**config.mk**
```make
export PLATFORM = asap7
export DESIGN_NAME = cpu_clk_gen
export DESIGN_NICKNAME = d
export VERILOG_FILES = /design/src/rtl/cpu_clk_gen.sv
export SDC_FILE = /design/constraint.sdc
export NUM_CORES = 1
export LEC_CHECK = 0
export BUFFER_PORTS_ARGS = -buffer_cell BUFx3_ASAP7_75t_R
export CORE_AREA = 2 2 16.9 17.1
export CORNER = TC
export DETAILED_ROUTE_END_ITERATION = 8
export DIE_AREA = 0 0 18.9 19.1
export PLACE_DENSITY = 0.66
export SLEW_MARGIN = 20
export SYNTH_ARGS = -nofsm -noshare
export SYNTH_HDL_FRONTEND = slang
export SYNTH_SLANG_ARGS = --single-unit
```
**constraint.sdc**
```tcl
# times in ps, capacitances in fF
create_clock -name clk -period 420 [get_ports clk]
set_input_delay 84 -clock clk [delete_from_list [all_inputs] [get_ports clk]]
set_output_delay 84 -clock clk [all_outputs]
set_load 3 [all_outputs]
```
**src/rtl/cpu_clk_gen.sv**
```systemverilog
// Runtime-programmable CPU clock divider with run/halt/single-step modes,
// ratio reload on period boundaries, tick strobes and a rising-edge counter.
module cpu_clk_gen #(
  parameter int unsigned CNT_W       = 32,
  parameter int unsigned DEFAULT_DIV = 50000000,
  parameter int unsigned SYNC_STAGES = 2
) (
  input  logic             clk,
  input  logic             rst_n,
  input  logic [1:0]       mode,
  input  logic             step_req,
  input  logic [CNT_W-1:0] div_val,
  input  logic             div_load,
  output logic             clk_out,
  output logic             tick_rise,
  output logic             tick_fall,
  output logic             busy,
  output logic [31:0]      cycles
);

  localparam logic [CNT_W-1:0] DIV_RST   = CNT_W'(DEFAULT_DIV);
  localparam logic [1:0]       MODE_RUN  = 2'b00;
  localparam logic [1:0]       MODE_STEP = 2'b01;

  typedef enum logic [1:0] {
    S_IDLE = 2'd0,
    S_RUN  = 2'd1,
    S_STEP = 2'd2
  } state_e;

  state_e                 state_q, state_d;
  logic [CNT_W-1:0]       cnt_q, cnt_d;
  logic [CNT_W-1:0]       div_q, div_d;
  logic [CNT_W-1:0]       shadow_q, shadow_d;
  logic                   pending_q, pending_d;
  logic [SYNC_STAGES-1:0] sync_q;
  logic                   step_prev_q;
  logic                   clk_out_q, clk_out_d;
  logic                   tick_rise_q, tick_rise_d;
  logic                   tick_fall_q, tick_fall_d;
  logic [31:0]            cycles_q, cycles_d;

  logic step_edge;
  logic terminal;
  logic rise_term;
  logic fall_term;
  logic apply;

  // step_req is asynchronous; only a clean synchronised rising edge counts.
  always_ff @(posedge clk) begin
    if (!rst_n) begin
      sync_q      <= '0;
      step_prev_q <= 1'b0;
    end else begin
      sync_q      <= {sync_q[SYNC_STAGES-2:0], step_req};
      step_prev_q <= sync_q[SYNC_STAGES-1];
    end
  end

  assign step_edge = sync_q[SYNC_STAGES-1] & ~step_prev_q;

  assign terminal  = (state_q != S_IDLE) && (cnt_q == div_q);
  assign rise_term = terminal && !clk_out_q;
  assign fall_term = terminal &&  clk_out_q;

  // A new ratio only takes effect on a half-period boundary or while idle,
  // so a running period is never truncated.
  assign apply = (state_q == S_IDLE) || terminal;

  always_comb begin
    div_d     = div_q;
    shadow_d  = shadow_q;
    pending_d = pending_q;
    if (apply && pending_q) begin
      div_d = shadow_q;
    end
    if (div_load) begin
      shadow_d  = div_val;
      pending_d = 1'b1;
    end else if (apply) begin
      pending_d = 1'b0;
    end
  end

  always_ff @(posedge clk) begin
    if (!rst_n) begin
      state_q <= S_IDLE;
    end else begin
      state_q <= state_d;
    end
  end

  always_comb begin
    state_d = state_q;
    unique case (state_q)
      S_IDLE: begin
        if (mode == MODE_RUN) begin
          state_d = S_RUN;
        end else if ((mode == MODE_STEP) && step_edge) begin
          state_d = S_STEP;
        end
      end
      S_RUN: begin
        if (fall_term && (mode != MODE_RUN)) begin
          state_d = S_IDLE;
        end
      end
      S_STEP: begin
        if (fall_term) begin
          state_d = S_IDLE;
        end
      end
      default: state_d = S_IDLE;
    endcase
  end

  // Ticks are registered alongside clk_out so all three change together.
  always_comb begin
    cnt_d       = '0;
    clk_out_d   = 1'b0;
    tick_rise_d = 1'b0;
    tick_fall_d = 1'b0;
    cycles_d    = cycles_q + {31'd0, rise_term};
    if (state_q != S_IDLE) begin
      tick_rise_d = rise_term;
      tick_fall_d = fall_term;
      if (terminal) begin
        cnt_d     = '0;
        clk_out_d = ~clk_out_q;
      end else begin
        cnt_d     = cnt_q + {{(CNT_W-1){1'b0}}, 1'b1};
        clk_out_d = clk_out_q;
      end
    end
  end

  always_ff @(posedge clk) begin
    if (!rst_n) begin
      cnt_q       <= '0;
      div_q       <= DIV_RST;
      shadow_q    <= DIV_RST;
      pending_q   <= 1'b0;
      clk_out_q   <= 1'b0;
      tick_rise_q <= 1'b0;
      tick_fall_q <= 1'b0;
      cycles_q    <= '0;
    end else begin
      cnt_q       <= cnt_d;
      div_q       <= div_d;
      shadow_q    <= shadow_d;
      pending_q   <= pending_d;
      clk_out_q   <= clk_out_d;
      tick_rise_q <= tick_rise_d;
      tick_fall_q <= tick_fall_d;
      cycles_q    <= cycles_d;
    end
  end

  assign clk_out   = clk_out_q;
  assign tick_rise = tick_rise_q;
  assign tick_fall = tick_fall_q;
  assign busy      = (state_q != S_IDLE);
  assign cycles    = cycles_q;

endmodule

```
==> results of run 1 <==
-- flip-flops by register name, indices dropped and copies added (netlist names), 2 cells and up --
| name | cells |
|---|---|
| cnt_q | 32 |
| sync_q | 2 |
| cycles | 32 |
| div_q | 32 |
| shadow_q | 32 |
| state_q | 2 |
-- metrics by stage --
| step | hold slack, ps | utilization, % | std cells |
|---|---|---|---|
| after global routing | 13.1 | 51.1 | 950 |
| after global placement | 49.6 | 48.1 | 918 |
| after detailed placement | 49.6 | 48.1 | 918 |
| after floorplan | 48.9 | - | 759 |
| final | 18.5 | 51.1 | 950 |
| after CTS | 14.0 | 51.1 | 950 |
-- metal layers --
metal	track usage [%]	routed length, um
M3	13.1	947
M4	2.59	152
M7	0	0
M2	14.5	800
M6	0	0
M5	1.47	40
-- power by group through the flow --
stage	clock network (mW)	logic, mW	registers [mW]
after floorplan	0	0.0568	0.424
after global placement	0	0.0674	0.426
after detailed placement	0	0.0683	0.426
after CTS	0.468	0.0685	0.414
after global routing	0.481	0.0718	0.414
final	0.464	0.0682	0.414
-- how the worst max path moves through the flow --
stage,startpoint,end,slack (ps),cells after the start
6_report,div_q[23],div_q[19],22,8
3_3_place_gp,div_q[28],cycles[17],43,7
5_1_grt,div_q[23],div_q[19],18,8
3_5_place_dp,cnt_q[14],cycles[17],40,7
2_1_floorplan,cnt_q[1],cycles[13],52,8
4_1_cts,cnt_q[7],cycles[17],34,7
-- logic make-up (layout without fill, tap and decap cells) --
logic type	after synthesis	count (layout)	synth area share (%)
AND/OR/NAND/NOR	292	292	27.5
buffers and inverters	143	224	7.81
flip-flops	137	137	40.8
XOR/XNOR	36	36	5.93
AO/OA/AOI/OAI	151	151	18.0
-- area by class of cell --
cell class,count,area (sq um)
inverter,106,4.65
tap,110,3.21
fill,1135,107
timing repair buffer,86,7.70
clock buffer,25,5.67
sequential,137,39.9
multi-input combinational,479,50.3
clock inverter,7,0.919
-- placed cells by master, fill, tap and decap left out, types with 2 or more instances in the layout --
master                instances
INVx6_ASAP7_75t_R             3
AO32x1_ASAP7_75t_R            2
BUFx10_ASAP7_75t_R           18
OA211x2_ASAP7_75t_R          43
AO22x1_ASAP7_75t_R           14
BUFx2_ASAP7_75t_R             2
OR5x1_ASAP7_75t_R             9
XOR2x2_ASAP7_75t_R           24
NOR3x1_ASAP7_75t_R            2
OR4x1_ASAP7_75t_R            30
INVx1_ASAP7_75t_R           105
OR4x2_ASAP7_75t_R             2
AOI21x1_ASAP7_75t_R          10
OA21x2_ASAP7_75t_R           21
AND2x2_ASAP7_75t_R           22
OR2x2_ASAP7_75t_R            41
AND3x1_ASAP7_75t_R           48
OAI22x1_ASAP7_75t_R           4
INVx3_ASAP7_75t_R             2
AND4x1_ASAP7_75t_R            5
BUFx6f_ASAP7_75t_R            3
XNOR2x2_ASAP7_75t_R          10
DFFHQNx1_ASAP7_75t_R        137
NOR2x1_ASAP7_75t_R           18
BUFx3_ASAP7_75t_R            83
AO21x1_ASAP7_75t_R           31
OAI21x1_ASAP7_75t_R          14
OA31x2_ASAP7_75t_R            2
BUFx24_ASAP7_75t_R            4
NAND2x1_ASAP7_75t_R          78
AO221x1_ASAP7_75t_R           4
AO31x2_ASAP7_75t_R            3
OR3x1_ASAP7_75t_R            26
AND5x1_ASAP7_75t_R            9
-- critical path, cell delays in order (launching register included) --
cell and delay [ps]:
DFFHQNx1_ASAP7_75t_R 64, XOR2x2_ASAP7_75t_R 37, OR3x1_ASAP7_75t_R 27, OR5x1_ASAP7_75t_R 44
OR5x1_ASAP7_75t_R 47, OA33x2_ASAP7_75t_R 39, BUFx6f_ASAP7_75t_R 36, OR2x2_ASAP7_75t_R 45
AO21x1_ASAP7_75t_R 22
==> reports/qor.tcl, run 1 <==
set qor(crit_arrival_ps) 476
set qor(htree_num_levels) 4
set qor(place_ws_ps) 39.6
set qor(yosysSeqAreaShare_pct) 40.8
set qor(syn_inst) 759
set qor(chipHeight_um) 19.1
set qor(power_frac_seq_pct) 43.7
set qor(clock_path_buffers) 2
set qor(layout-drive-gt1-share_pct) 34.5
set qor(outcome) {complete, no violations}
set qor(netlist_top_cells_count) {137 x DFFHQNx1_ASAP7_75t_R, 106 x INVx1_ASAP7_75t_R, 78 x NAND2x1_ASAP7_75t_R, 48 x AND3x1_ASAP7_75t_R, 43 x OA211x2_ASAP7_75t_R}
set qor(synthDominantCellAreaShare_pct) 40.8
set qor(p_switching_uw) 212
set qor(fin_total_pwr_uw) 946
set qor(hold_depth) 2
set qor(irDropWorstVdd_v) 0.00355
set qor(first_pass_grt_wire_length_um) 3130
set qor(share_comb_of_total_power_pct) 7.2
set qor(tritoncts) {built}
set qor(floorplan.io_pins) 74
set qor(die_area_sq_um) 361
set qor(critical_path.reg2reg.startpoint) {div_q[23]}
set qor(clkSlewWorstSetupHoldPaths_ps) 15
set qor(power_frac_clock_pct) 49.0
set qor(post-synth-top-area-cell) {DFFHQNx1_ASAP7_75t_R}
set qor(cts_made_buffers) 17
set qor(mappedNetlistArea_sq_um) 97.9
set qor(final-hold-violation-count) 0
set qor(antenna_cells_inserted) 0
set qor(ys_seq_elements) 137
set qor(p_per_area_nw_per_um2) 8420
set qor(worst_ep_required_time_ps) 498
set qor(chipWidth_um) 18.9
set qor(place.port_buffers) 73
set qor(gp_congestion) 0.571
set qor(core_region_area_sq_um) 220
set qor(worstSetupEndpointType) {flop}
set qor(critical_path_class) {flop to flop}
set qor(slew_violations) 0
set qor(placed_cell_area_sq_um) 106
set qor(synthesis.area_per_instance_sq_um) 0.129
set qor(crit_fanout) 64
set qor(slew_headroom_pct) 59.2
set qor(clock-sinks) 137
set qor(synth_fp_nets) 797
set qor(r2r-end) {div_q[19]}
set qor(rows) 55
set qor(detail_route.wl_per_cell_um) 2.04
set qor(min_period_ps) 398
set qor(grt_remaining_overflow) 0
set qor(worst_hold_path.endpoint) {sync_q[0]}
set qor(worstSkewPairLatency_ps) 87
set qor(fin_worst_skew_ps) 8.26
set qor(yosysWarnings) 1
set qor(min-delay-start) {step_req}
set qor(postSynth.topFlopCell) {DFFHQNx1_ASAP7_75t_R}
set qor(leakage_nw) 107
set qor(max_cap_viol_count) 0
set qor(fin_crit_sh_pct) 94.7
set qor(track_usage_pct) 6.52
set qor(worst_pin_slew_ps) 131
set qor(drt-initial-drc-count) 151
set qor(reg2reg_setup_slack_ps) 22
set qor(setup-tns-final_ps) 0
set qor(sw_frac_of_total_pct) 22.4
set qor(ctsRootBufferMaster) {BUFx4_ASAP7_75t_R}
set qor(maximum_achievable_frequency_mhz) 2510
set qor(grt_setup_unrepaired) {no}
set qor(start_util_pct) 44.5
set qor(vias) 6739
set qor(post_drt_via_cell_ratio) 7.09
set qor(finalInstanceArea_sq_um) 112
set qor(grt_pass1_vias) 6362
set qor(synth_cell_types) 38
set qor(drt.antenna.violating_nets) 0
set qor(layout-area-overhead-vs-synth_pct) 14.8
set qor(timing.reg2reg.worst_path_depth) 8
set qor(grt_start_max_net_pins) 65
set qor(holdBufCountCts) 0
set qor(post_cts_resized) 0
set qor(drt-total-wl_um) 1940
set qor(yosys-top-cells-area) {DFFHQNx1_ASAP7_75t_R 41%, NAND2x1_ASAP7_75t_R 7.0%, OA211x2_ASAP7_75t_R 5.1%}
set qor(post-cts-setup-buffers) 0
set qor(intPower_uw) 734
set qor(nets) 865
set qor(post-route-drc-count) 0
set qor(place.detailed.hpwl_um) 1470
set qor(synth.most_common_cell) {DFFHQNx1_ASAP7_75t_R}
set qor(setup-violations-final) 0
set qor(synth_async_sr_flop_share_pct) 0
set qor(fin_ws_ps) 22.1
set qor(drt_pass1_iterations) 6
set qor(hold_path_class) {primary input to flop}
set qor(critPathLaunchType) {flop}
(Power assumes the default switching activity.)
==> inputs of run 2 (changes only) <==
--- a/config.mk
+++ b/config.mk
@@ -10,7 +10,8 @@
 export CORNER = TC
 export DETAILED_ROUTE_END_ITERATION = 8
 export DIE_AREA = 0 0 18.9 19.1
-export PLACE_DENSITY = 0.66
+export PLACE_DENSITY = 0.68
+export SETUP_SLACK_MARGIN = 10.0
 export SLEW_MARGIN = 20
 export SYNTH_ARGS = -nofsm -noshare
 export SYNTH_HDL_FRONTEND = slang
==> constraint.sdc (replaced) <==
# times in ps, capacitances in fF
create_clock -name clk -period 360 [get_ports clk]
set_input_delay 72 -clock clk [delete_from_list [all_inputs] [get_ports clk]]
set_output_delay 72 -clock clk [all_outputs]
set_load 3 [all_outputs]
==> reports/qor.tcl, run 2 (same netlist as run 1, synthesis figures left out) <==
set qor(fin_ws_ps) -5.66 ;# was 22.1 ps
set qor(leakage_nw) 125 ;# was 107 nW
set qor(layout-drive-gt1-share_pct) 41.4 ;# was 34.5%
set qor(reg2reg_setup_slack_ps) -6 ;# was 22 ps
set qor(drt-initial-drc-count) 143 ;# was 151
set qor(final-hold-violation-count) 0 ;# unchanged
set qor(irDropWorstVdd_v) 0.00379 ;# was 0.00355 V
set qor(p_per_area_nw_per_um2) 9120 ;# was 8420 nW/um^2
set qor(first_pass_grt_wire_length_um) 3120 ;# was 3130 um
set qor(chipHeight_um) 19.1 ;# unchanged
set qor(antenna_cells_inserted) 0 ;# unchanged
set qor(fin_crit_sh_pct) 102 ;# was 94.7%
set qor(worst_pin_slew_ps) 110 ;# was 131 ps
set qor(violations) {setup timing}
set qor(detail_route.wl_per_cell_um) 1.99 ;# was 2.04 um
set qor(track_usage_pct) 6.55 ;# was 6.52%
set qor(crit_arrival_ps) 437 ;# was 476 ps
set qor(tritoncts) {built} ;# unchanged
set qor(slew_violations) 0 ;# unchanged
set qor(fin_worst_skew_ps) 10.2 ;# was 8.26 ps
set qor(worst_ep_required_time_ps) 431 ;# was 498 ps
set qor(floorplan.io_pins) 74 ;# unchanged
set qor(slew_headroom_pct) 65.7 ;# was 59.2%
set qor(post_drt_via_cell_ratio) 6.86 ;# was 7.09
set qor(grt_remaining_overflow) 0 ;# unchanged
set qor(setup.worst_path.start) {cnt_q[23]} ;# was div_q[23]
set qor(core_region_area_sq_um) 220 ;# unchanged
set qor(crit_fanout) 8 ;# was 64
set qor(fin_total_pwr_mw) 1.11 ;# was 946 uW
set qor(max_cap_viol_count) 0 ;# unchanged
set qor(worstSkewPairLatency_ps) 88 ;# was 87 ps
set qor(maximum_achievable_frequency_mhz) 2730 ;# was 2510 MHz
set qor(critical_path_class) {flop to flop} ;# unchanged
set qor(drt.antenna.violating_nets) 0 ;# unchanged
set qor(critical_path.reg2reg.startpoint) {cnt_q[23]} ;# was div_q[23]
set qor(rows) 55 ;# unchanged
set qor(final_standard_cell_utilization_of_the_core_pct) 55.4 ;# was 51.1%
set qor(layout.cells.most_common) {BUFx3_ASAP7_75t_R} ;# was DFFHQNx1_ASAP7_75t_R
set qor(cts_made_buffers) 17 ;# unchanged
set qor(clkSlewWorstSetupHoldPaths_ps) 16 ;# was 15 ps
set qor(grt_start_max_net_pins) 42 ;# was 65
set qor(fin_hold_ws_ps) 11.8 ;# was 18.5 ps
set qor(grt_setup_unrepaired) {yes} ;# was no
set qor(hold_path_class) {primary input to flop} ;# unchanged
set qor(drt-total-wl_um) 2050 ;# was 1940 um
set qor(min-delay-start) {div_load} ;# was step_req
set qor(placed_cell_area_sq_um) 112 ;# was 106 sq um
set qor(chipWidth_um) 18.9 ;# unchanged
set qor(drt_pass1_iterations) 4 ;# was 6
set qor(nets) 946 ;# was 865
set qor(place.detailed.hpwl_um) 1490 ;# was 1470 um
set qor(setup-violations-final) 17 ;# was 0
set qor(placed_cells_incl_taps) 980 ;# was 918
set qor(gp_congestion) 0.573 ;# was 0.571
set qor(critPathLaunchType) {flop} ;# unchanged
set qor(worstSetupEndpointType) {flop} ;# unchanged
set qor(die_area_sq_um) 361 ;# unchanged
set qor(layout-area-overhead-vs-synth_pct) 24.4 ;# was 14.8%
set qor(min_period_ps) 366 ;# was 398 ps
set qor(clock_path_buffers) 2 ;# unchanged
set qor(outcome) {complete, but fails checks} ;# was complete, no violations
set qor(ctsRootBufferMaster) {BUFx4_ASAP7_75t_R} ;# unchanged
set qor(vias) 7074 ;# was 6739
set qor(post-route-drc-count) 0 ;# unchanged
set qor(most-common-layout-cells) {143 x BUFx3_ASAP7_75t_R, 137 x DFFHQNx1_ASAP7_75t_R, 104 x INVx1_ASAP7_75t_R, 70 x NAND2x1_ASAP7_75t_R, 47 x AND3x1_ASAP7_75t_R} ;# was 137 x DFFHQNx1_ASAP7_75t_R, 105 x INVx1_ASAP7_75t_R, 83 x BUFx3_ASAP7_75t_R, 78 x NAND2x1_ASAP7_75t_R, 48 x AND3x1_ASAP7_75t_R
set qor(clock-sinks) 137 ;# unchanged
set qor(finalInstanceArea_sq_um) 122 ;# was 112 sq um
set qor(grt_pass1_vias) 6414 ;# was 6362
set qor(start_util_pct) 44.5 ;# unchanged
set qor(place.port_buffers) 73 ;# unchanged
set qor(finish.cell_count_without_fillers) 1031 ;# was 950
set qor(htree_num_levels) 4 ;# unchanged
-- run 2: cell type report --
class	count	area (sq um)
flip-flops and latches	137	39.9
repair buffers	165	15.5
clock buffers	20	4.68
fillers	1106	97.9
inverters	106	4.67
clock inverters	12	2.54
well taps	110	3.21
multi-input cells	481	51.2
-- run 2: path summary, 6_finish.rpt --
| check | endpoint | cells past startpoint |
|---|---|---|
| worst max-delay path | div_q[30] | 8 |
| worst min-delay path | pending_q | 2 |
| worst max register to register | div_q[30] | 8 |
| worst min register to register | sync_q[1] | 1 |
-- run 2: critical path, cell delays in order, from the launching register on --
cell                  delay [ps]
DFFHQNx1_ASAP7_75t_R          64
XOR2x2_ASAP7_75t_R            37
OR3x1_ASAP7_75t_R             27
OR5x1_ASAP7_75t_R             43
OR5x1_ASAP7_75t_R             45
OA33x2_ASAP7_75t_R            59
BUFx6f_ASAP7_75t_R            33
NAND2x1_ASAP7_75t_R           13
OA211x2_ASAP7_75t_R           28
-- run 2: what timing repair did --
item,in CTS,in global routing
hold buffers,0,1
setup buffers,5,6
gates cloned,0,8
endpoints found under the setup margin,52,61
pin swaps,17,44
gates resized for setup,5,26
endpoints found under the hold margin,0,1
-- run 2: power breakdown --
group          switching (mW)  internal [mW]  leakage, nW
clock                   0.228          0.305         9.29
combinational          0.0428         0.0532         85.5
sequential             0.0131          0.468         30.2
total                   0.284          0.826          125
-- run 2: metrics by stage --
step	setup slack, ps	TNS, ps
2_1_floorplan	-1.33	-1.33
3_3_place_gp	0.899	0
3_5_place_dp	-1.71	-2.25
4_1_cts	-2.74	-10.4
5_1_grt	-10.6	-171
6_report	-5.66	-49.3
-- run 2: routing by layer --
| metal | vias up | global-route usage (%) | wire (um) |
|---|---|---|---|
| M7 | - | 0 | 0 |
| M6 | 0 | 0 | 0 |
| M5 | 0 | 1.53 | 48 |
| M4 | 56 | 2.19 | 156 |
| M3 | 344 | 13.5 | 1020 |
| M2 | 3780 | 14.5 | 817 |
| M1 | 2894 | - | - |
